Note: the PDK is modified. The flow below ran on ASAP7 with modified .lib files, in which the cells' delays, pin capacitances and power were randomly rescaled. The results are therefore not those of the original ASAP7. The other PDK files (.lef, .gds, wire RC) are unchanged.

### config.mk
export PLATFORM = asap7
export DESIGN_NAME = ifetch
export DESIGN_NICKNAME = d
export VERILOG_FILES = /design/src/rtl/ifetch.sv
export SDC_FILE = /design/constraint.sdc
export NUM_CORES = 1
export LEC_CHECK = 0
export ABC_AREA = 1
export BUFFER_PORTS_ARGS = -buffer_cell BUFx2_ASAP7_75t_R
export CAP_MARGIN = 20
export CORE_AREA = 1.2 1.2 14.2 27.2
export CORNER = WC
export CTS_CLUSTER_DIAMETER = 5
export CTS_CLUSTER_SIZE = 24
export DETAILED_ROUTE_END_ITERATION = 8
export DIE_AREA = 0 0 15.4 28.4
export PLACE_DENSITY = 0.7
export SKIP_CTS_REPAIR_TIMING = 1
export SLEW_MARGIN = 20
export SYNTH_ARGS = -nofsm -noshare
export SYNTH_HDL_FRONTEND = slang
export SYNTH_SLANG_ARGS = --single-unit
export WC_NLDM_LIB_FILES = /design/modified/asap7sc7p5t_AO_RVT_SS_nldm_211120.lib /design/modified/asap7sc7p5t_INVBUF_RVT_SS_nldm_220122.lib /design/modified/asap7sc7p5t_OA_RVT_SS_nldm_211120.lib /design/modified/asap7sc7p5t_SIMPLE_RVT_SS_nldm_211120.lib /design/modified/asap7sc7p5t_SEQ_RVT_SS_nldm_220123.lib
### constraint.sdc
# times in ps, capacitances in fF
create_clock -name clk -period 1197 [get_ports clk]
set_clock_uncertainty 5 [all_clocks]
set_input_delay 119.7 -clock clk [delete_from_list [all_inputs] [get_ports clk]]
set_output_delay 119.7 -clock clk [all_outputs]
set_load 0.5 [all_outputs]
### src/rtl/ifetch.sv
`default_nettype none
// ============================================================================
// Module   : ifetch
// Purpose  : R4 RV32I fetch stage. Issues word fetches over req/gnt/rvalid and
//            buffers responses in order for decode; redirect flushes everything.
//            Define IFETCH_MISALIGN_TRAP_EN to trap misaligned redirect targets.
// Revision : 1.0 - initial release
// ============================================================================
module ifetch #(
  parameter logic [31:0] RESET_PC = 32'h0000_0000,
  parameter int          DEPTH    = 2
) (
  input  logic        clk,
  input  logic        rst_n,
  output logic        imem_req,
  output logic [31:0] imem_addr,
  input  logic        imem_gnt,
  input  logic        imem_rvalid,
  input  logic [31:0] imem_rdata,
  input  logic        redirect,
  input  logic [31:0] redirect_pc,
  output logic        instr_valid,
  output logic [31:0] instr,
  output logic [31:0] instr_pc,
  input  logic        instr_ready
`ifdef IFETCH_MISALIGN_TRAP_EN
  ,
  output logic        misalign
`endif
);

  localparam int          CW    = $clog2(DEPTH + 1);
  localparam int          PW    = $clog2(DEPTH);
  localparam logic [CW:0] C_CAP = (CW + 1)'(DEPTH);

  logic [31:0]   r_fetch_pc;
  logic [CW-1:0] r_out;
  logic [CW-1:0] r_disc;
  logic [CW-1:0] r_count;
  logic [PW-1:0] r_rd;
  logic [PW-1:0] r_wr;
  logic [31:0]   r_buf_instr [DEPTH];
  logic [31:0]   r_buf_pc    [DEPTH];

  logic          w_gnt;
  logic          w_rsp;
  logic          w_push;
  logic          w_pop_buf;
  logic          w_fault_hold;
  logic          w_fault_valid;
  logic [CW-1:0] w_live;
  logic [CW:0]   w_used;
  logic [31:0]   w_rsp_pc;
  logic [31:0]   w_redir_target;

  assign w_gnt          = imem_req & imem_gnt;
  assign w_rsp          = imem_rvalid & (r_out != '0);
  assign w_push         = w_rsp & (r_disc == '0) & ~redirect;
  assign w_pop_buf      = (r_count != '0) & instr_ready;
  assign w_redir_target = redirect_pc & 32'hFFFF_FFFC;

  // Non-dropped responses come from consecutive addresses ending just below
  // fetch_pc, so the oldest live one sits (outstanding - discard) words back.
  assign w_live   = r_out - r_disc;
  assign w_rsp_pc = r_fetch_pc - {{(30 - CW){1'b0}}, w_live, 2'b00};

  // A head leaving this cycle frees its slot, which keeps DEPTH=2 at 1 IPC.
  assign w_used   = {1'b0, r_count} + {1'b0, r_out} - {{CW{1'b0}}, w_pop_buf};
  assign imem_req  = rst_n & ~redirect & (w_used < C_CAP) & ~w_fault_hold;
  assign imem_addr = r_fetch_pc;

`ifdef IFETCH_MISALIGN_TRAP_EN
  logic        r_fault_hold;
  logic        r_fault_valid;
  logic [31:0] r_fault_pc;

  always_ff @(posedge clk or negedge rst_n) begin
    if (!rst_n) begin
      r_fault_hold  <= 1'b0;
      r_fault_valid <= 1'b0;
      r_fault_pc    <= '0;
    end else if (redirect) begin
      r_fault_hold  <= |redirect_pc[1:0];
      r_fault_valid <= |redirect_pc[1:0];
      r_fault_pc    <= redirect_pc;
    end else if (r_fault_valid & instr_ready) begin
      r_fault_valid <= 1'b0;
    end
  end

  assign w_fault_hold  = r_fault_hold;
  assign w_fault_valid = r_fault_valid;
  assign misalign      = r_fault_valid;
  assign instr_pc      = r_fault_valid ? r_fault_pc : r_buf_pc[r_rd];
`else
  assign w_fault_hold  = 1'b0;
  assign w_fault_valid = 1'b0;
  assign instr_pc      = r_buf_pc[r_rd];
`endif

  assign instr_valid = (r_count != '0) | w_fault_valid;
  assign instr       = w_fault_valid ? 32'h0000_0000 : r_buf_instr[r_rd];

  always_ff @(posedge clk or negedge rst_n) begin
    if (!rst_n) begin
      r_fetch_pc <= RESET_PC;
      r_out      <= '0;
      r_disc     <= '0;
      r_count    <= '0;
      r_rd       <= '0;
      r_wr       <= '0;
      for (int i = 0; i < DEPTH; i++) begin
        r_buf_instr[i] <= '0;
        r_buf_pc[i]    <= '0;
      end
    end else if (redirect) begin
      // Everything already requested is now stale, including a response landing now.
      r_fetch_pc <= w_redir_target;
      r_out      <= r_out - CW'(w_rsp);
      r_disc     <= r_out - CW'(w_rsp);
      r_count    <= '0;
      r_rd       <= '0;
      r_wr       <= '0;
    end else begin
      if (w_gnt) begin
        r_fetch_pc <= r_fetch_pc + 32'd4;
      end
      r_out <= r_out + CW'(w_gnt) - CW'(w_rsp);
      if (w_rsp && (r_disc != '0)) begin
        r_disc <= r_disc - CW'(1);
      end
      if (w_push) begin
        r_buf_instr[r_wr] <= imem_rdata;
        r_buf_pc[r_wr]    <= w_rsp_pc;
        r_wr              <= r_wr + PW'(1);
      end
      if (w_pop_buf) begin
        r_rd <= r_rd + PW'(1);
      end
      r_count <= r_count + CW'(w_push) - CW'(w_pop_buf);
    end
  end

endmodule
`default_nettype wire
### asap7_excerpts/config.mk
# Excerpt of asap7/config.mk
# The design's config.mk overrides what is set with ?=.
export DONT_USE_CELLS          = *x1p*_ASAP7* *xp*_ASAP7*
export DONT_USE_CELLS          += SDF* ICG*
export MIN_ROUTING_LAYER       ?= M2
export MIN_CLK_ROUTING_LAYER   ?= M4
export MAX_ROUTING_LAYER       ?= M7
### asap7_excerpts/tech.lef
# Excerpt of asap7/lef/asap7_tech_1x_201209.lef
LAYER M1
  TYPE ROUTING ;
  DIRECTION VERTICAL ;
  PITCH 0.036 ;
  WIDTH 0.018 ;
END M1
LAYER M2
  TYPE ROUTING ;
  DIRECTION HORIZONTAL ;
  WIDTH 0.018 ;
  PITCH 0.045 0.036 ;
END M2
LAYER M3
  TYPE ROUTING ;
  DIRECTION VERTICAL ;
  PITCH 0.036 ;
  WIDTH 0.018 ;
END M3
LAYER M4
  TYPE ROUTING ;
  DIRECTION HORIZONTAL ;
  PITCH 0.048 ;
  WIDTH 0.024 ;
END M4
LAYER M5
  TYPE ROUTING ;
  DIRECTION VERTICAL ;
  PITCH 0.048 ;
  WIDTH 0.024 ;
END M5
LAYER M6
  TYPE ROUTING ;
  DIRECTION HORIZONTAL ;
  PITCH 0.064 ;
  WIDTH 0.032 ;
END M6
LAYER M7
  TYPE ROUTING ;
  DIRECTION VERTICAL ;
  PITCH 0.064 ;
  WIDTH 0.032 ;
  TYPE ROUTING ;
  DIRECTION VERTICAL ;
END M7
# Excerpt of asap7/lef/asap7sc7p5t_28_R_1x_220121a.lef
SITE asap7sc7p5t
  CLASS CORE ;
  SIZE 0.054 BY 0.270 ;
END asap7sc7p5t
### asap7_excerpts/setRC.tcl
# Excerpt of asap7/setRC.tcl
# kohm/um and fF/um, for estimates until the routed wires are extracted.
set_layer_rc -layer M2 -resistance 4.62311E-02 -capacitance 1.84542E-01
set_layer_rc -layer M3 -resistance 3.63251E-02 -capacitance 1.53955E-01
set_layer_rc -layer M4 -resistance 2.03083E-02 -capacitance 1.89434E-01
set_layer_rc -layer M5 -resistance 1.93005E-02 -capacitance 1.71593E-01
set_layer_rc -layer M6 -resistance 1.18619E-02 -capacitance 1.76146E-01
set_layer_rc -layer M7 -resistance 1.25311E-02 -capacitance 1.47030E-01
set_wire_rc -signal -resistance 3.23151E-02 -capacitance 1.73323E-01
set_wire_rc -clock -resistance 5.13971E-02 -capacitance 1.44549E-01
### asap7_excerpts/modified/cells.lib
/* modified .lib (not the original values) */
/* An excerpt, not the whole library; the values are the modified ones that the flow read. Cells:
   for some kinds of gate, the type with the most total area after synthesis (run 1). Some cells of
   the worst setup path after layout (run 1) are included. Some of that path's arcs have their delay
   table, with only the index points near the path's slews and loads. Of an arc's conditions, only
   those that set its delay on the path are kept. Further tables are examples, with their first few
   index points only. All files have the units and conditions of the first. Other cells, attributes
   and tables are omitted. */
/* /design/modified/asap7sc7p5t_AO_RVT_SS_nldm_211120.lib (modified) */
library (asap7sc7p5t_AO_RVT_SS_nldm_211120) {
  delay_model : table_lookup;
  capacitive_load_unit (1,ff);
  leakage_power_unit : "1pW";
  time_unit : "1ps";
  voltage_unit : "1V";
  nom_voltage : 0.63;
  lu_table_template (delay_template_7x7_x1) {
    variable_1 : input_net_transition;
    variable_2 : total_output_net_capacitance;
  }
  power_lut_template (power_template_7x7_x1) {
    variable_1 : input_transition_time;
    variable_2 : total_output_net_capacitance;
  }
  cell (AO21x1_ASAP7_75t_R) {
    area : 0.08748;
    leakage_power () {
      value : 2872.03;
    }
    pin (Y) {
      direction : output;
      function : "(A1 * A2) + (B)";
      timing () {
        related_pin : "B";
        timing_sense : positive_unate;
        timing_type : combinational;
        when : "(!A1 * A2)";
        cell_fall (delay_template_7x7_x1) {
          index_1 ("40, 80");
          index_2 ("1.44, 2.88");
          values ( \
            "51.7642, 61.0763", \
            "60.1049, 69.8133" \
          );
        }
      }
      internal_power () {
        related_pin : "B";
        when : "(!A1 * !A2)";
        rise_power (power_template_7x7_x1) {
          index_1 ("5, 10, 20");
          index_2 ("0.72, 1.44");
          values ( \
            "0.0660539, 0.0682208", \
            "0.0641406, 0.0663913", \
            "0.0606226, 0.0626141" \
          );
        }
      }
    }
    pin (A1) {
      direction : input;
      capacitance : 0.488781;
      rise_capacitance : 0.488781;
      fall_capacitance : 0.481707;
    }
    pin (A2) {
      direction : input;
      capacitance : 0.501839;
      rise_capacitance : 0.501613;
      fall_capacitance : 0.501839;
    }
    pin (B) {
      direction : input;
      capacitance : 0.502684;
      rise_capacitance : 0.499074;
      fall_capacitance : 0.502684;
    }
  }
}
/* /design/modified/asap7sc7p5t_INVBUF_RVT_SS_nldm_220122.lib (modified) */
library (asap7sc7p5t_INVBUF_RVT_SS_nldm_211120) {
  lu_table_template (delay_template_7x7_x1) {
    variable_1 : input_net_transition;
    variable_2 : total_output_net_capacitance;
  }
  cell (BUFx2_ASAP7_75t_R) {
    area : 0.0729;
    leakage_power () {
      value : 3979.25;
    }
    pin (Y) {
      direction : output;
      function : "A";
      timing () {
        related_pin : "A";
        timing_sense : positive_unate;
        timing_type : combinational;
        cell_fall (delay_template_7x7_x1) {
          index_1 ("10, 20, 40");
          index_2 ("1.44, 2.88");
          values ( \
            "37.8514, 43.827", \
            "42.5163, 48.513", \
            "51.5861, 57.5927" \
          );
        }
      }
    }
    pin (A) {
      direction : input;
      capacitance : 0.37481;
      rise_capacitance : 0.37481;
      fall_capacitance : 0.374718;
    }
  }
  cell (BUFx6f_ASAP7_75t_R) {
    area : 0.1458;
    pin (Y) {
      direction : output;
      function : "A";
      timing () {
        related_pin : "A";
        timing_sense : positive_unate;
        timing_type : combinational;
        cell_rise (delay_template_7x7_x1) {
          index_1 ("40, 80, 160, 320");
          index_2 ("11.52, 23.04, 46.08, 92.16");
          values ( \
            "55.6908, 72.0662, 104.273, 168.359", \
            "68.0418, 84.4813, 116.755, 180.763", \
            "85.6067, 102.098, 134.306, 198.264", \
            "109.601, 126.294, 158.242, 222.116" \
          );
        }
      }
    }
    pin (A) {
      direction : input;
      capacitance : 0.828238;
      rise_capacitance : 0.828238;
      fall_capacitance : 0.827335;
    }
  }
  cell (INVx1_ASAP7_75t_R) {
    area : 0.04374;
    leakage_power () {
      value : 1965.9;
    }
    pin (Y) {
      direction : output;
      function : "!A";
      timing () {
        related_pin : "A";
        timing_sense : negative_unate;
        timing_type : combinational;
        cell_rise (delay_template_7x7_x1) {
          index_1 ("5, 10");
          index_2 ("0.72, 1.44, 2.88");
          values ( \
            "15.3015, 22.5199, 36.7732", \
            "18.0265, 25.2947, 39.5643" \
          );
        }
      }
    }
    pin (A) {
      direction : input;
      capacitance : 0.625067;
      rise_capacitance : 0.625067;
      fall_capacitance : 0.624361;
    }
  }
}
/* /design/modified/asap7sc7p5t_OA_RVT_SS_nldm_211120.lib (modified) */
library (asap7sc7p5t_OA_RVT_SS_nldm_211120) {
  lu_table_template (delay_template_7x7_x1) {
    variable_1 : input_net_transition;
    variable_2 : total_output_net_capacitance;
  }
  cell (OAI21x1_ASAP7_75t_R) {
    area : 0.11664;
    leakage_power () {
      value : 2615.62;
    }
    pin (Y) {
      direction : output;
      function : "(!A1 * !A2) + (!B)";
      timing () {
        related_pin : "A1";
        timing_sense : negative_unate;
        timing_type : combinational;
        cell_rise (delay_template_7x7_x1) {
          index_1 ("5, 10");
          index_2 ("0.72, 1.44");
          values ( \
            "13.4498, 17.6116", \
            "14.7054, 18.8474" \
          );
        }
      }
    }
    pin (A1) {
      direction : input;
      capacitance : 1.15163;
      rise_capacitance : 1.15163;
      fall_capacitance : 1.1407;
    }
    pin (A2) {
      direction : input;
      capacitance : 0.979291;
      rise_capacitance : 0.979291;
      fall_capacitance : 0.977199;
    }
    pin (B) {
      direction : input;
      capacitance : 1.30767;
      rise_capacitance : 1.30664;
      fall_capacitance : 1.30767;
    }
  }
}
/* /design/modified/asap7sc7p5t_SIMPLE_RVT_SS_nldm_211120.lib (modified) */
library (asap7sc7p5t_SIMPLE_RVT_SS_nldm_211120) {
  lu_table_template (delay_template_7x7_x1) {
    variable_1 : input_net_transition;
    variable_2 : total_output_net_capacitance;
  }
  power_lut_template (power_template_7x7_x1) {
    variable_1 : input_transition_time;
    variable_2 : total_output_net_capacitance;
  }
  cell (AND2x2_ASAP7_75t_R) {
    area : 0.08748;
    leakage_power () {
      value : 3252.18;
    }
    pin (Y) {
      direction : output;
      function : "(A * B)";
      timing () {
        related_pin : "A";
        timing_sense : positive_unate;
        timing_type : combinational;
        cell_rise (delay_template_7x7_x1) {
          index_1 ("5, 10, 20");
          index_2 ("1.44, 2.88, 5.76");
          values ( \
            "37.681, 45.2365, 58.5439", \
            "39.5799, 47.1316, 60.4484", \
            "43.0682, 50.5964, 63.909" \
          );
        }
      }
    }
    pin (A) {
      direction : input;
      capacitance : 0.496721;
      rise_capacitance : 0.496721;
      fall_capacitance : 0.485241;
    }
    pin (B) {
      direction : input;
      capacitance : 0.544331;
      rise_capacitance : 0.543776;
      fall_capacitance : 0.544331;
    }
  }
  cell (FAx1_ASAP7_75t_R) {
    area : 0.20412;
    leakage_power () {
      value : 4368.59;
    }
    pin (CON) {
      direction : output;
      function : "(!A * !B) + (!A * !CI) + (!B * !CI)";
      timing () {
        related_pin : "A";
        timing_sense : negative_unate;
        timing_type : combinational;
        cell_rise (delay_template_7x7_x1) {
          index_1 ("5, 10");
          index_2 ("0.72, 1.44, 2.88");
          values ( \
            "40.0533, 52.8667, 78.2783", \
            "42.3929, 55.2455, 80.718" \
          );
        }
      }
    }
    pin (SN) {
      direction : output;
      function : "(A * B * !CI) + (A * !B * CI) + (!A * B * CI) + (!A * !B * !CI)";
    }
    pin (A) {
      direction : input;
      capacitance : 1.9;
      rise_capacitance : 1.9;
      fall_capacitance : 1.89628;
    }
    pin (B) {
      direction : input;
      capacitance : 2.07894;
      rise_capacitance : 2.07779;
      fall_capacitance : 2.07894;
    }
    pin (CI) {
      direction : input;
      capacitance : 1.57759;
      rise_capacitance : 1.57239;
      fall_capacitance : 1.57759;
    }
  }
  cell (NAND2x1_ASAP7_75t_R) {
    area : 0.08748;
    leakage_power () {
      value : 2733.33;
    }
    pin (Y) {
      direction : output;
      function : "(!A) + (!B)";
      timing () {
        related_pin : "A";
        timing_sense : negative_unate;
        timing_type : combinational;
        cell_rise (delay_template_7x7_x1) {
          index_1 ("5, 10, 20");
          index_2 ("0.72, 1.44");
          values ( \
            "20.3799, 26.8421", \
            "22.6184, 29.1361", \
            "27.435, 33.9131" \
          );
        }
      }
    }
    pin (A) {
      direction : input;
      capacitance : 0.952646;
      rise_capacitance : 0.952646;
      fall_capacitance : 0.919193;
    }
    pin (B) {
      direction : input;
      capacitance : 0.952177;
      rise_capacitance : 0.952083;
      fall_capacitance : 0.952177;
    }
  }
  cell (NOR2x1_ASAP7_75t_R) {
    area : 0.08748;
    leakage_power () {
      value : 2177.57;
    }
    pin (Y) {
      direction : output;
      function : "(!A * !B)";
      timing () {
        related_pin : "A";
        timing_sense : negative_unate;
        timing_type : combinational;
        cell_fall (delay_template_7x7_x1) {
          index_1 ("80, 160");
          index_2 ("0.72, 1.44");
          values ( \
            "53.7608, 64.1532", \
            "74.7754, 89.1144" \
          );
        }
      }
      internal_power () {
        related_pin : "B";
        rise_power (power_template_7x7_x1) {
          index_1 ("5, 10, 20");
          index_2 ("0.72, 1.44, 2.88");
          values ( \
            "0.204132, 0.207103, 0.208734", \
            "0.198659, 0.202222, 0.205203", \
            "0.194243, 0.197142, 0.201593" \
          );
        }
      }
    }
    pin (A) {
      direction : input;
      capacitance : 0.723958;
      rise_capacitance : 0.703081;
      fall_capacitance : 0.723958;
    }
    pin (B) {
      direction : input;
      capacitance : 0.735854;
      rise_capacitance : 0.735854;
      fall_capacitance : 0.734527;
    }
  }
  cell (OR3x1_ASAP7_75t_R) {
    area : 0.08748;
    leakage_power () {
      value : 1586.3;
    }
    pin (Y) {
      direction : output;
      function : "(A) + (B) + (C)";
      timing () {
        related_pin : "A";
        timing_sense : positive_unate;
        timing_type : combinational;
        cell_rise (delay_template_7x7_x1) {
          index_1 ("5, 10");
          index_2 ("0.72, 1.44");
          values ( \
            "16.7482, 20.9911", \
            "18.2665, 22.5303" \
          );
        }
      }
    }
    pin (A) {
      direction : input;
      capacitance : 0.549179;
      rise_capacitance : 0.549179;
      fall_capacitance : 0.548439;
    }
    pin (B) {
      direction : input;
      capacitance : 0.510903;
      rise_capacitance : 0.504309;
      fall_capacitance : 0.510903;
    }
    pin (C) {
      direction : input;
      capacitance : 0.511424;
      rise_capacitance : 0.50249;
      fall_capacitance : 0.511424;
    }
  }
  cell (TIEHIx1_ASAP7_75t_R) {
    area : 0.04374;
    leakage_power () {
      value : 2.61817;
    }
    pin (H) {
      direction : output;
      function : "1";
    }
  }
  cell (XOR2x2_ASAP7_75t_R) {
    area : 0.16038;
    leakage_power () {
      value : 6286.82;
    }
    pin (Y) {
      direction : output;
      function : "(A * !B) + (!A * B)";
      timing () {
        related_pin : "A";
        timing_sense : positive_unate;
        timing_type : combinational;
        when : "!B";
        cell_rise (delay_template_7x7_x1) {
          index_1 ("5, 10, 20");
          index_2 ("1.44, 2.88, 5.76");
          values ( \
            "51.5106, 61.0315, 77.436", \
            "53.7819, 63.2825, 79.6754", \
            "57.6946, 67.1948, 83.5613" \
          );
        }
      }
    }
    pin (A) {
      direction : input;
      capacitance : 0.660859;
      rise_capacitance : 0.611135;
      fall_capacitance : 0.660859;
    }
    pin (B) {
      direction : input;
      capacitance : 0.702902;
      rise_capacitance : 0.702902;
      fall_capacitance : 0.696659;
    }
  }
}
/* /design/modified/asap7sc7p5t_SEQ_RVT_SS_nldm_220123.lib (modified) */
library (asap7sc7p5t_SEQ_RVT_SS_nldm_220123) {
  lu_table_template (delay_template_7x7) {
    variable_1 : input_net_transition;
    variable_2 : total_output_net_capacitance;
  }
  power_lut_template (passive_power_template_7x1) {
    variable_1 : input_transition_time;
  }
  cell (DFFASRHQNx1_ASAP7_75t_R) {
    area : 0.37908;
    leakage_power () {
      value : 6727.38;
    }
    pin (QN) {
      direction : output;
      function : "IQN";
      timing () {
        related_pin : "CLK";
        timing_sense : non_unate;
        timing_type : rising_edge;
        cell_rise (delay_template_7x7) {
          index_1 ("20, 40, 80");
          index_2 ("5.76, 11.52, 23.04");
          values ( \
            "123.67, 162.074, 235.581", \
            "130.528, 168.993, 242.586", \
            "141.321, 179.776, 253.354" \
          );
        }
      }
    }
    pin (CLK) {
      direction : input;
      capacitance : 0.399263;
      rise_capacitance : 0.399263;
      fall_capacitance : 0.398724;
      internal_power () {
        when : "(!D * !RESETN * !SETN * !QN)";
        rise_power (passive_power_template_7x1) {
          index_1 ("5, 10, 20");
          values ( \
            "0.165569, 0.164343, 0.162401" \
          );
        }
      }
    }
    pin (D) {
      direction : input;
      capacitance : 0.485586;
      rise_capacitance : 0.485586;
      fall_capacitance : 0.479958;
    }
    pin (RESETN) {
      direction : input;
      capacitance : 0.647703;
      rise_capacitance : 0.647703;
      fall_capacitance : 0.644981;
    }
    pin (SETN) {
      direction : input;
      capacitance : 0.944297;
      rise_capacitance : 0.944297;
      fall_capacitance : 0.943828;
    }
    ff (IQN,IQNN) {
      clear : "!SETN";
      clocked_on : "CLK";
      next_state : "!D";
      preset : "!RESETN";
    }
  }
}
Results with the modified .lib:
* Word level (Yosys, flattened, before mapping)
Index checks and enable logic that the tools add are counted.
** Storage, ports and cells
- Word-level logic and storage cells :: 68
- Register bits :: 168
- Output and inout port bits :: 98
** Cells by class
- Order comparisons :: 4
- Mux-type cells :: 20
- $add $sub $neg :: 13
- Bitwise logic cells :: 10
- Reductions and logical operators :: 11
** Operators with widths (number)
- 32-bit 2-to-1 mux :: 9
- 64-bit bitwise mux :: 2
- 32-bit by 3-bit adder with 32-bit output (second input constant) :: 1
- 32-bit demux with 1-bit select :: 1
- 32-bit by 4-bit subtractor with 32-bit output :: 1
- 2-bit nonzero test :: 7
- 2-bit 2-to-1 mux :: 4
- 1-bit AND :: 7
- 2-bit by 1-bit subtractor with 2-bit output :: 3
- 2-bit by 1-bit adder with 2-bit output :: 2
- 2-bit greater-or-equal comparator (second input constant) :: 2
- 1-bit 2-to-1 mux :: 4
- 1-bit NOT with 2-bit output :: 2
- 2-bit by 2-bit adder with 3-bit output :: 1
- 3-bit by 2-bit < comparator with 1-bit output (second input constant) :: 1
- 3-bit by 1-bit subtractor with 3-bit output :: 1
- 1-bit adder (second input constant) :: 2
- 1-bit logical AND :: 2
- 2-bit logical NOT :: 1
- 2-bit by 1-bit < comparator with 1-bit output (second input constant) :: 1
- 2-bit AND reduction :: 1
- 2-bit by 1-bit subtractor with 2-bit output (second input constant) :: 1
- 2-bit subtractor :: 1
- 1-bit NOT :: 1

* Longest topological paths before layout
Gate-level depths: netlist (run 1).
- Depth in word-level cells :: 9
- Gate-level depth with buffers :: 11
- Gate-level depth less buffers :: 10

* Worst setup path after synthesis (run 1)
No wires, ideal clock.
- Kind :: reg2reg
- Start point :: register r_disc[1]
- End point :: register r_buf_pc[43] in the netlist's numbering
- Stages on the path, launching flop included :: 10
- Path slack :: 506.8 ps
- Path buffers :: 0
- Arrival :: 672.8 ps
- Clock period less this slack :: 690.2 ps
- Required time :: 1179.6 ps
- Cell sequence :: DFFASRHQNx1 > XOR2x2 > XOR2x2 > FAx1 > NAND2x1 > OR3x1 > OR3x1 > XOR2x2 > NOR2x1 > AO21x1
** On the way
- Word-level cells in the longest chain between the ends :: 4
- Elaborated cells between the ends (all ways) :: 7
- Those cells by class :: 2 x add/sub; 1 x mux; 2 x bitwise; 2 x reduce/logical
** Ends and longest elaborated chain
- start, declared :: RTL line 38 : logic [CW-1:0] r_disc;
- start signal, assigned :: RTL line 120 : r_disc <= r_out - CW'(w_rsp);
- start signal, assigned :: RTL line 130 : r_disc <= r_disc - CW'(1);
- parallel branches: the longest is 4 deep, another holds 32-bit by 4-bit subtractor with 32-bit output
- end signal, assigned by index :: RTL line 134 : r_buf_pc[r_wr] <= w_rsp_pc;
- end, declared :: RTL line 43 : logic [31:0] r_buf_pc [DEPTH];
Several ways; the timed one is not identified.
A chain may end at the register's enable or synchronous reset.

* Worst setup path after layout (run 1)
- Start point :: register r_rd
- End point :: output port instr_pc[15]
** On the way
- Word-level cells in the longest chain between the ends :: 4
** Ends and longest elaborated chain
- start, declared :: RTL line 40 : logic [PW-1:0] r_rd;
- start signal, assigned :: RTL line 138 : r_rd <= r_rd + PW'(1);
- 1-bit NOT with 2-bit output (implied by the code) :: RTL line 98 : assign instr_pc = r_buf_pc[r_rd];
- 32-bit 2-to-1 mux (implied by the code) (3 in a row) :: RTL line 98
- end, declared :: RTL line 24 : output logic [31:0] instr_pc,
Every way passes these cells. The select of a mux whose other input is x is not followed.

* Use of the excerpt's cells after synthesis (run 1)
** Cells by type
- DFFASRHQNx1 :: number 162, total area 61.411 sq um
- AO21x1 :: number 185, total area 16.184 sq um
- NOR2x1 :: number 153, total area 13.384 sq um
- OAI21x1 :: number 79, total area 9.215 sq um
- OR3x1 :: number 79, total area 6.911 sq um
- XOR2x2 :: number 33, total area 5.293 sq um
- NAND2x1 :: number 59, total area 5.161 sq um
- INVx1 :: number 93, total area 4.068 sq um
- BUFx2 :: number 49, total area 3.572 sq um
- BUFx6f :: number 13, total area 1.895 sq um
- AND2x2 :: number 10, total area 0.875 sq um
- FAx1 :: number 1, total area 0.204 sq um
- TIEHIx1 :: number 1, total area 0.044 sq um
- other types (24) :: number 165, total area 16.752 sq um
- total :: number 1082, total area 144.969 sq um

* Cell delays on the worst setup path of the routed design (run 1)
Extracted parasitics: loads include the wires, and delays are computed at the effective capacitance, not at the whole load.
** Start of the path
- Kind :: reg2out
- Launch clock arrival :: 136.3 ps
** Arc by arc
- DFFASRHQNx1 :: arc CLK->QN, transitions rise->rise, wire delay to the input 0.0 ps, input transition 25.2 ps, fanout 18, load 13.80 fF, cell delay 176.0 ps, output arrival 312.3 ps
- BUFx6f :: arc A->Y, transitions rise->rise, wire delay to the input 4.1 ps, input transition 219.3 ps, fanout 17, load 13.48 fF, cell delay 96.3 ps, output arrival 412.8 ps
- BUFx6f :: arc A->Y, transitions rise->rise, wire delay to the input 2.0 ps, input transition 57.7 ps, fanout 51, load 36.96 fF, cell delay 88.4 ps, output arrival 503.2 ps
- NOR2x1 :: arc A->Y, transitions rise->fall, wire delay to the input 7.5 ps, input transition 136.0 ps, fanout 1, load 0.60 fF, cell delay 66.2 ps, output arrival 576.9 ps
- AO21x1 :: arc B->Y, transitions fall->fall, wire delay to the input 0.0 ps, input transition 63.6 ps, fanout 1, load 1.94 fF, cell delay 59.8 ps, output arrival 636.7 ps
- BUFx2 :: arc A->Y, transitions fall->fall, wire delay to the input 0.6 ps, input transition 35.0 ps, fanout 1, load 0.80 fF, cell delay 46.7 ps, output arrival 684.0 ps
** At the end point
- Arrival :: 684.1 ps
- Required time :: 1072.3 ps
- Path slack :: 388.2 ps

Results with the modified .lib:
==> impl_metrics.ini, run 1 <==
[cts]
cts-htree-levels = 4
clkSinkCount = 162
clock_path_buffers = 2
insertion_delay_ps = 138
cts_root_buf = BUFx8
clkTransAtPathRegs_ps = 27
cts_tree = built
cts_inserted_buffers = 17

[power_and_ir_drop]
p_leak_nw = 2897
p_per_area_nw_per_um2 = 3273
ir_drop_mv = 1.218
power.total_mw = 0.5582

[detailed_routing]
drt-vias-per-instance = 6.504
wl_per_cell_um = 2.069
routed_wirelength_mm = 3.220
ant_nets = 0
post-route-drc-count = 0
drt-pass1-iter-count = 4
drtIter0Drc = 181
vias = 10120

[placed_design]
hpwl_mm = 2.453
place_inst = 1523
portBuffers = 161
gp_congestion = 0.5446
pre_cts_ws_ps = 437.2
place_area_um2 = 163.4

[floorplan]
dieArea_um2 = 437.4
std_cell_rows = 95
io_pins = 168
coreArea_um2 = 331.0
die_w_um = 15.40
start_util_pct = 43.79
die_h_um = 28.40

[synth]
synth_top_cell_area_share_pct = 42.36
yosys_warnings = 1
yosysTopAreaCell = DFFASRHQNx1
seq_area_frac_synth_pct = 42.36
synth.distinct_cells = 37
synth_comb_area_leader = compound AO/OA/AOI/OAI gates
synth_area_leaders = DFFASRHQNx1 42%, AO21x1 11%, NOR2x1 9.2%
synth_simple_gate_area_share_pct = 21.98
syn_avg_cell_area_um2 = 0.1340
synth.cell_area_um2 = 145.0
synthAdderAreaFrac_pct = 0.1408
synth_compound_gate_area_share_pct = 22.08
synth-seq-cells = 162
synth_top_flop_cell = DFFASRHQNx1
synth_most_common_cell = AO21x1
synth-xor-area-share_pct = 3.771
synth_common_cells = 185 x AO21x1, 162 x DFFASRHQNx1, 153 x NOR2x1
syn_inst = 1082
async_reset_ff_share_pct = 100.0

[job]
cap_viol_max_count = 0

[global_route]
grt_usage_pct = 9.002
overflow = 0
grt_pass1_vias = 9447
grt_pass1_wl_mm = 5.023
grt_max_degree = 63

[finish]
nNetsFinal = 1424
fin_area_um2 = 170.6
drive_gt1_share_pct = 24.08
syn_to_final_growth_pct = 17.65
diodes = 0
fill_cells = 1758
layout.cells.non_filler = 1556
multiInputGateArea_um2 = 69.53
seq_area_um2 = 61.41
final_util_pct = 51.52

[worst_setup_path]
crit_arrival_ps = 684
critPathLaunchType = flip-flop
cp_max_fo = 51
r2r_cells = 9
crit_type = reg -> out
worstSetupEndpointType = output pin
worstPathRequired_ps = 1072

[timing]
final_hold_viol_count = 0
rsz0062_at_grt = false
max_freq_mhz = 1236
tightest_slew_ps = 222.5
hold-worst-slack_ps = 12.00
relSlewSlack_pct = 30.46
maxSlewViolCount = 0
setup_viol_count_final = 0
setup_tns_ps = 0
min_period_ps = 808.8
fin_ws_ps = 388.2
fin_crit_sh_pct = 67.57

[worst_hold_path]
hold_class = in -> async

[status]
outcome = completed
[flip-flops by register name, summed over array words and instances (netlist names)]
| name | cells |
|---|---|
| r_buf_instr | 64 |
| r_count | 2 |
| imem_addr | 30 |
| r_rd | 1 |
| r_buf_pc | 60 |
| r_disc | 2 |
| r_wr | 1 |
| r_out | 2 |
[report_power, final]
group          switching [mW]  total (mW)  internal, mW
Sequential             0.0406       0.198         0.157
Clock                  0.0519       0.130        0.0779
Combinational           0.103       0.230         0.125
[layout by cell type, fill, tap and decap left out, types with 2 or more instances in the layout]
master / synthesis / routed
AND2x2: 10 / 10
AND2x4: 2 / 2
AND3x1: 2 / 2
AO21x1: 185 / 185
AO32x1: 2 / 2
AOI21x1: 17 / 17
BUFx12f: 2 / 2
BUFx16f: 0 / 16
BUFx2: 49 / 161
BUFx6f: 13 / 16
BUFx8: 0 / 2
DFFASRHQNx1: 162 / 162
INVx1: 93 / 92
INVx2: 19 / 19
INVx3: 2 / 5
INVx4: 3 / 7
INVx5: 1 / 4
NAND2x1: 59 / 59
NOR2x1: 153 / 153
OA21x2: 26 / 26
OAI21x1: 79 / 79
OAI22x1: 11 / 11
OR2x2: 22 / 22
OR3x1: 79 / 79
OR4x1: 23 / 23
OR5x1: 2 / 2
TIEHIx1: 1 / 162
TIELOx1: 1 / 4
XOR2x2: 33 / 33
[final timing paths]
| kind | from | endpoint | slack (ps) |
|---|---|---|---|
| worst min-delay path | rst_n | imem_addr[24]$_DFFE_PN0P_ | 12 |
| worst min register to register | r_buf_pc[17]$_DFFE_PN0P_ | r_buf_pc[17]$_DFFE_PN0P_ | 76 |
| min in group clk | redirect_pc[3] | imem_addr[3]$_DFFE_PN0P_ | 16 |
| worst max-delay path | r_rd$_DFFE_PN0P_ | instr_pc[15] | 388 |
| worst max register to register | r_out[0]$_DFF_PN0_ | r_buf_pc[43]$_DFFE_PN0P_ | 421 |
| max in group asynchronous | rst_n | r_buf_instr[24]$_DFFE_PN0P_ | 880 |
[critical path, stage by stage (launching register included)]
cell         delay, ps
DFFASRHQNx1        176
BUFx6f              96
BUFx6f              88
NOR2x1              66
AO21x1              60
BUFx2               47
[kinds of logic after synthesis]
group / Yosys count
compound gates: 321
xor+xnor: 34
fa+ha+maj: 1
buf+inv: 206
flops: 162
other cells: 2
simple gates: 356
[per-layer routing]
metal	global-route usage, %	up-vias	routed length [um]
M3	19.92	517	1718
M6	0	0	0
M5	2.877	0	109
M1	-	3895	-
M7	0	-	0
M4	2.941	76	275
M2	17.99	5633	1116
[layout make-up]
class	count	share of cell area (%)
Timing Repair Buffer	176	8.181
Sequential cell	162	36.01
Inverter	118	3.360
Clock inverter	10	0.5300
Tie cell	166	4.257
Tap cell	190	3.248
Clock buffer	22	3.650
Multi-Input combinational cell	712	40.77
(Power assumes the default switching activity.)
==> inputs of run 2 (changes only) <==
==> constraint.sdc (replaced) <==
# times in ps, capacitances in fF
create_clock -name clk -period 750 [get_ports clk]
set_clock_uncertainty 5 [all_clocks]
set_input_delay 75 -clock clk [delete_from_list [all_inputs] [get_ports clk]]
set_output_delay 75 -clock clk [all_outputs]
set_load 0.5 [all_outputs]
Results with the modified .lib:
==> impl_metrics.ini, run 2 (synthesis gave the netlist of run 1 again) <==
[detailed_routing]
drt-vias-per-instance = 6.499
post-route-drc-count = 0
wl_m2_mm = 1.137
wl_m3_mm = 1.814
vias = 10530
ant_nets = 0
m4_length_um = 288
drtIter0Drc = 196
drt-pass1-iter-count = 4
wl_per_cell_um = 2.046
top_layer = M5
routed_wirelength_mm = 3.315

[worst_setup_path]
critPathBufInv = 1
r2r_slack_ps = 24
rr_endpoint = r_buf_pc[43]$_DFFE_PN0P_
startpoint = r_disc[1]$_DFFE_PN0P_
cp_max_fo = 4
max_stage_delay_ps = 98
r2r-start = r_disc[1]$_DFFE_PN0P_
cp_slowest_cell = DFFASRHQNx1
critPathLaunchType = flip-flop
cp_top_family = XOR/XNOR gates
crit_cells = 10
crit_end = r_buf_pc[43]$_DFFE_PN0P_
cp_cell_sequence = XOR2x2 > XOR2x2 > FAx1 > BUFx6f > NAND2x1 > OR3x1 > OR3x1 > XOR2x2 > NOR2x1 > AO21x1
worstPathRequired_ps = 867
crit_type = reg -> reg
r2r_cells = 10
worstSetupEndpointType = flip-flop
crit_arrival_ps = 844
critPathMostFrequentCell = XOR2x2

[floorplan]
coreArea_um2 = 331.0
die_w_um = 15.40
die_h_um = 28.40
dieArea_um2 = 437.4
io_pins = 168
std_cell_rows = 95
start_util_pct = 43.79

[job]
cap_viol_max_count = 0

[finish]
top_register = r_buf_instr
final_cell_mix = 213 x BUFx2, 185 x AO21x1, 162 x DFFASRHQNx1, 162 x TIEHIx1, 153 x NOR2x1
syn_to_final_growth_pct = 21.56
nNetsFinal = 1488
drive_gt1_share_pct = 27.55
final_common_cell = BUFx2
largest_register_ffs = 64
diodes = 0
layout.cells.non_filler = 1620
fill_cells = 1716

[cts]
cts_inserted_buffers = 17
clock_path_buffers = 2
clkSinkCount = 162
cts_tree = built
cts_root_buf = BUFx8
clkTransAtPathRegs_ps = 26
cts-htree-levels = 4
insertion_delay_ps = 138

[status]
outcome = completed

[timing]
rsz0062_at_grt = false
setup_viol_count_final = 0
relSlewSlack_pct = 24.79
maxSlewViolCount = 0
fin_crit_sh_pct = 96.85
setup_tns_ps = 0
hold-worst-slack_ps = 2.892
final_hold_viol_count = 0
max_freq_mhz = 1377
min_period_ps = 726.3
tightest_slew_ps = 240.7

[global_route]
grt_pass1_vias = 9689
grt_pass1_wl_mm = 5.172
overflow = 0
grt_max_degree = 70
grt_usage_pct = 9.216

[worst_hold_path]
hold_class = in -> reg
min_path_cells = 4
hold_start = redirect_pc[18]

[power_and_ir_drop]
p_per_area_nw_per_um2 = 5098
p_leak_nw = 3105
ir_drop_mv = 2.164

[placed_design]
hpwl_mm = 2.507
place_inst = 1533
portBuffers = 161
gp_congestion = 0.5444
## run 2: cell type report
| class | instances | area, um2 | share of cell area [%] |
|---|---|---|---|
| Timing Repair Buffer | 240 | 19.49 | 11.06 |
| Inverter | 118 | 5.745 | 3.260 |
| Clock inverter | 13 | 1.414 | 0.8025 |
| Multi-Input combinational cell | 712 | 69.53 | 39.46 |
| Tap cell | 190 | 5.540 | 3.144 |
| Clock buffer | 19 | 5.832 | 3.309 |
| Tie cell | 166 | 7.261 | 4.120 |
| Sequential cell | 162 | 61.41 | 34.85 |
## run 2: power by group
group,switching (mW),internal [mW],leakage (nW)
sequential,0.0644,0.250,683
combinational,0.169,0.207,2100
clock,0.0846,0.120,324
## run 2: worst min path at each step
stage and to:
4_1_cts r_buf_pc[3]$_DFFE_PN0P_, 2_1_floorplan imem_addr[10]$_DFFE_PN0P_, 5_1_grt imem_addr[12]$_DFFE_PN0P_, 6_report imem_addr[18]$_DFFE_PN0P_, 3_5_place_dp r_buf_pc[21]$_DFFE_PN0P_, 3_3_place_gp r_buf_pc[21]$_DFFE_PN0P_
## run 2: metrics by stage
step           setup slack, ps  area [um2]  utilization, %  total power, mW
2_1_floorplan            59.78       152.1               -           0.6038
3_3_place_gp             13.69       164.8           49.79           0.6868
3_5_place_dp             2.981       164.8           49.79           0.6926
4_1_cts                 -7.617       172.1           51.98           0.9000
5_1_grt                  3.520       176.2           53.24           0.9403
6_report                 23.66       176.2           53.24           0.8985
## run 2: worst register-to-register path: stages (launching register included)
cell	delay [ps]
DFFASRHQNx1	98
XOR2x2	93
XOR2x2	73
FAx1	54
BUFx6f	57
NAND2x1	28
OR3x1	64
OR3x1	58
XOR2x2	97
NOR2x1	32
AO21x1	55
## run 2: metal layers
layer / global-route usage [%] / vias up
M1: - / 4024
M2: 18.71 / 5876
M3: 20.87 / 562
M4: 2.702 / 67
M5: 2.279 / 0
M6: 0 / 0
M7: 0 / -
==> inputs of run 3 (changes only) <==
--- a/config.mk
+++ b/config.mk
@@ -14,7 +14,9 @@
 export CTS_CLUSTER_SIZE = 24
 export DETAILED_ROUTE_END_ITERATION = 8
 export DIE_AREA = 0 0 15.4 28.4
+export GPL_ROUTABILITY_DRIVEN = 0
 export PLACE_DENSITY = 0.7
+export RECOVER_POWER = 100
 export SKIP_CTS_REPAIR_TIMING = 1
 export SLEW_MARGIN = 20
 export SYNTH_ARGS = -nofsm -noshare
Results with the modified .lib:
==> impl_metrics.ini, run 3 (synthesis gave the netlist of run 1 again) <==
[power_and_ir_drop]
p_leak_nw = 2985
clkPwrFrac_pct = 23.0
p_int_mw = 0.5747
switching_share_pct = 35.40
power_switching_mw = 0.3166
power_frac_comb_pct = 41.9
ir_drop_mv = 2.163
seqPwrFrac_pct = 35.1
power.total_mw = 0.8942
p_per_area_nw_per_um2 = 5123

[timing]
final_hold_viol_count = 0
setup_viol_count_final = 0
min_period_ps = 728.6
tightest_slew_ps = 427.9
fin_ws_ps = 21.43
relSlewSlack_pct = -33.72
max_freq_mhz = 1373
fin_crit_sh_pct = 97.14
setup_tns_ps = 0
rsz0062_at_grt = false
maxSlewViolCount = 122

[worst_hold_path]
min_path_cells = 4
hold_class = in -> reg
hold_end = imem_addr[18]$_DFFE_PN0P_
hold_start = redirect_pc[18]

[global_route]
grt_pass1_wl_mm = 5.172
busiest_layer = M3
grt_util_m3_pct = 20.87
overflow = 0
use_m4_pct = 2.702
grtUsagem2_pct = 18.71
grt_usage_pct = 9.216
grt_pass1_vias = 9689
grt_max_degree = 70

[floorplan]
std_cell_rows = 95
coreArea_um2 = 331.0
dieArea_um2 = 437.4
die_h_um = 28.40
io_pins = 168
die_w_um = 15.40
start_util_pct = 43.79

[worst_setup_path]
crit_arrival_ps = 846
worstSetupEndpointType = flip-flop
rr_endpoint = r_buf_pc[43]$_DFFE_PN0P_
r2r-start = r_disc[1]$_DFFE_PN0P_
r2r_cells = 10
startpoint = r_disc[1]$_DFFE_PN0P_
worstPathRequired_ps = 868
crit_type = reg -> reg
r2r_slack_ps = 21
cp_max_fo = 4
critPathLaunchType = flip-flop

[status]
violations = slew limit
outcome = finished, violations left

[detailed_routing]
wl_per_cell_um = 2.052
routed_wirelength_mm = 3.324
drtIter0Drc = 226
drt-vias-per-instance = 6.486
vias = 10510
post-route-drc-count = 0
ant_nets = 0
drt-pass1-iter-count = 3

[cts]
cts_inserted_buffers = 17
clock_path_buffers = 2
clkSinkCount = 162
cts_tree = built
insertion_delay_ps = 138
cts_root_buf = BUFx8
cts-htree-levels = 4
clkTransAtPathRegs_ps = 26

[job]
cap_viol_max_count = 0

[placed_design]
place_inst = 1533
pre_cts_ws_ps = 2.981
hpwl_mm = 2.507
place_area_um2 = 164.8
portBuffers = 161

[finish]
layout.cells.non_filler = 1620
fin_area_um2 = 174.6
final_cell_mix = 227 x BUFx2, 185 x AO21x1, 162 x DFFASRHQNx1, 162 x TIEHIx1, 153 x NOR2x1
diodes = 0
nNetsFinal = 1488
final_common_cell = BUFx2
largest_register_ffs = 64
top_register = r_buf_instr
syn_to_final_growth_pct = 20.42
drive_gt1_share_pct = 26.08
## run 3: worst max-delay path by stage
stage / end / slack, ps / cells past startpoint
finish: r_buf_pc[43]$_DFFE_PN0P_ / 21 / 10
global placement: r_buf_pc[43]$_DFFE_PN0P_ / 14 / 9
global route: r_buf_pc[43]$_DFFE_PN0P_ / 0.9 / 10
floorplan: r_buf_pc[43]$_DFFE_PN0P_ / 60 / 9
detailed placement: r_buf_pc[43]$_DFFE_PN0P_ / 3 / 9
CTS: r_buf_pc[43]$_DFFE_PN0P_ / -8 / 9
## run 3: power by group through the flow
stage	Sequential (mW)	Combinational, mW	Clock [mW]
5_1_grt	0.320	0.400	0.216
3_5_place_dp	0.319	0.374	0
6_report	0.314	0.375	0.206
3_3_place_gp	0.317	0.370	0
2_1_floorplan	0.299	0.305	0
4_1_cts	0.316	0.376	0.208
## run 3: stage by stage
| stage | utilization, % | hold slack [ps] |
|---|---|---|
| floorplan | - | 42.03 |
| global placement | 49.79 | 75.54 |
| detailed placement | 49.79 | 75.87 |
| CTS | 51.98 | -38.08 |
| global route | 52.73 | 0.6079 |
| finish | 52.73 | 3.426 |
## run 3: cell type report
type                       instances  area [um2]
fill                            1739       156.5
multi-input combinational        712       69.53
clock inverter                    13       1.414
timing repair buffer             240       18.27
tie                              166       7.261
sequential                       162       61.41
inverter                         118       5.307
tap                              190       5.540
clock buffer                      19       5.832
## run 3: layer usage
layer  part of all wire (%)  wire (um)  vias to the layer above
M7                        0          0                        -
M6                        0          0                        0
M5                      2.3         77                        0
M4                      8.5        282                       69
M3                       55       1812                      548
M2                       35       1152                     5868
M1                        -          -                     4023
## run 3: worst max-delay path: stages, from the launching register on
cell	delay, ps
DFFASRHQNx1	98
XOR2x2	93
XOR2x2	73
FAx1	53
BUFx6f	58
NAND2x1	28
OR3x1	63
OR3x1	58
XOR2x2	97
NOR2x1	32
AO21x1	55
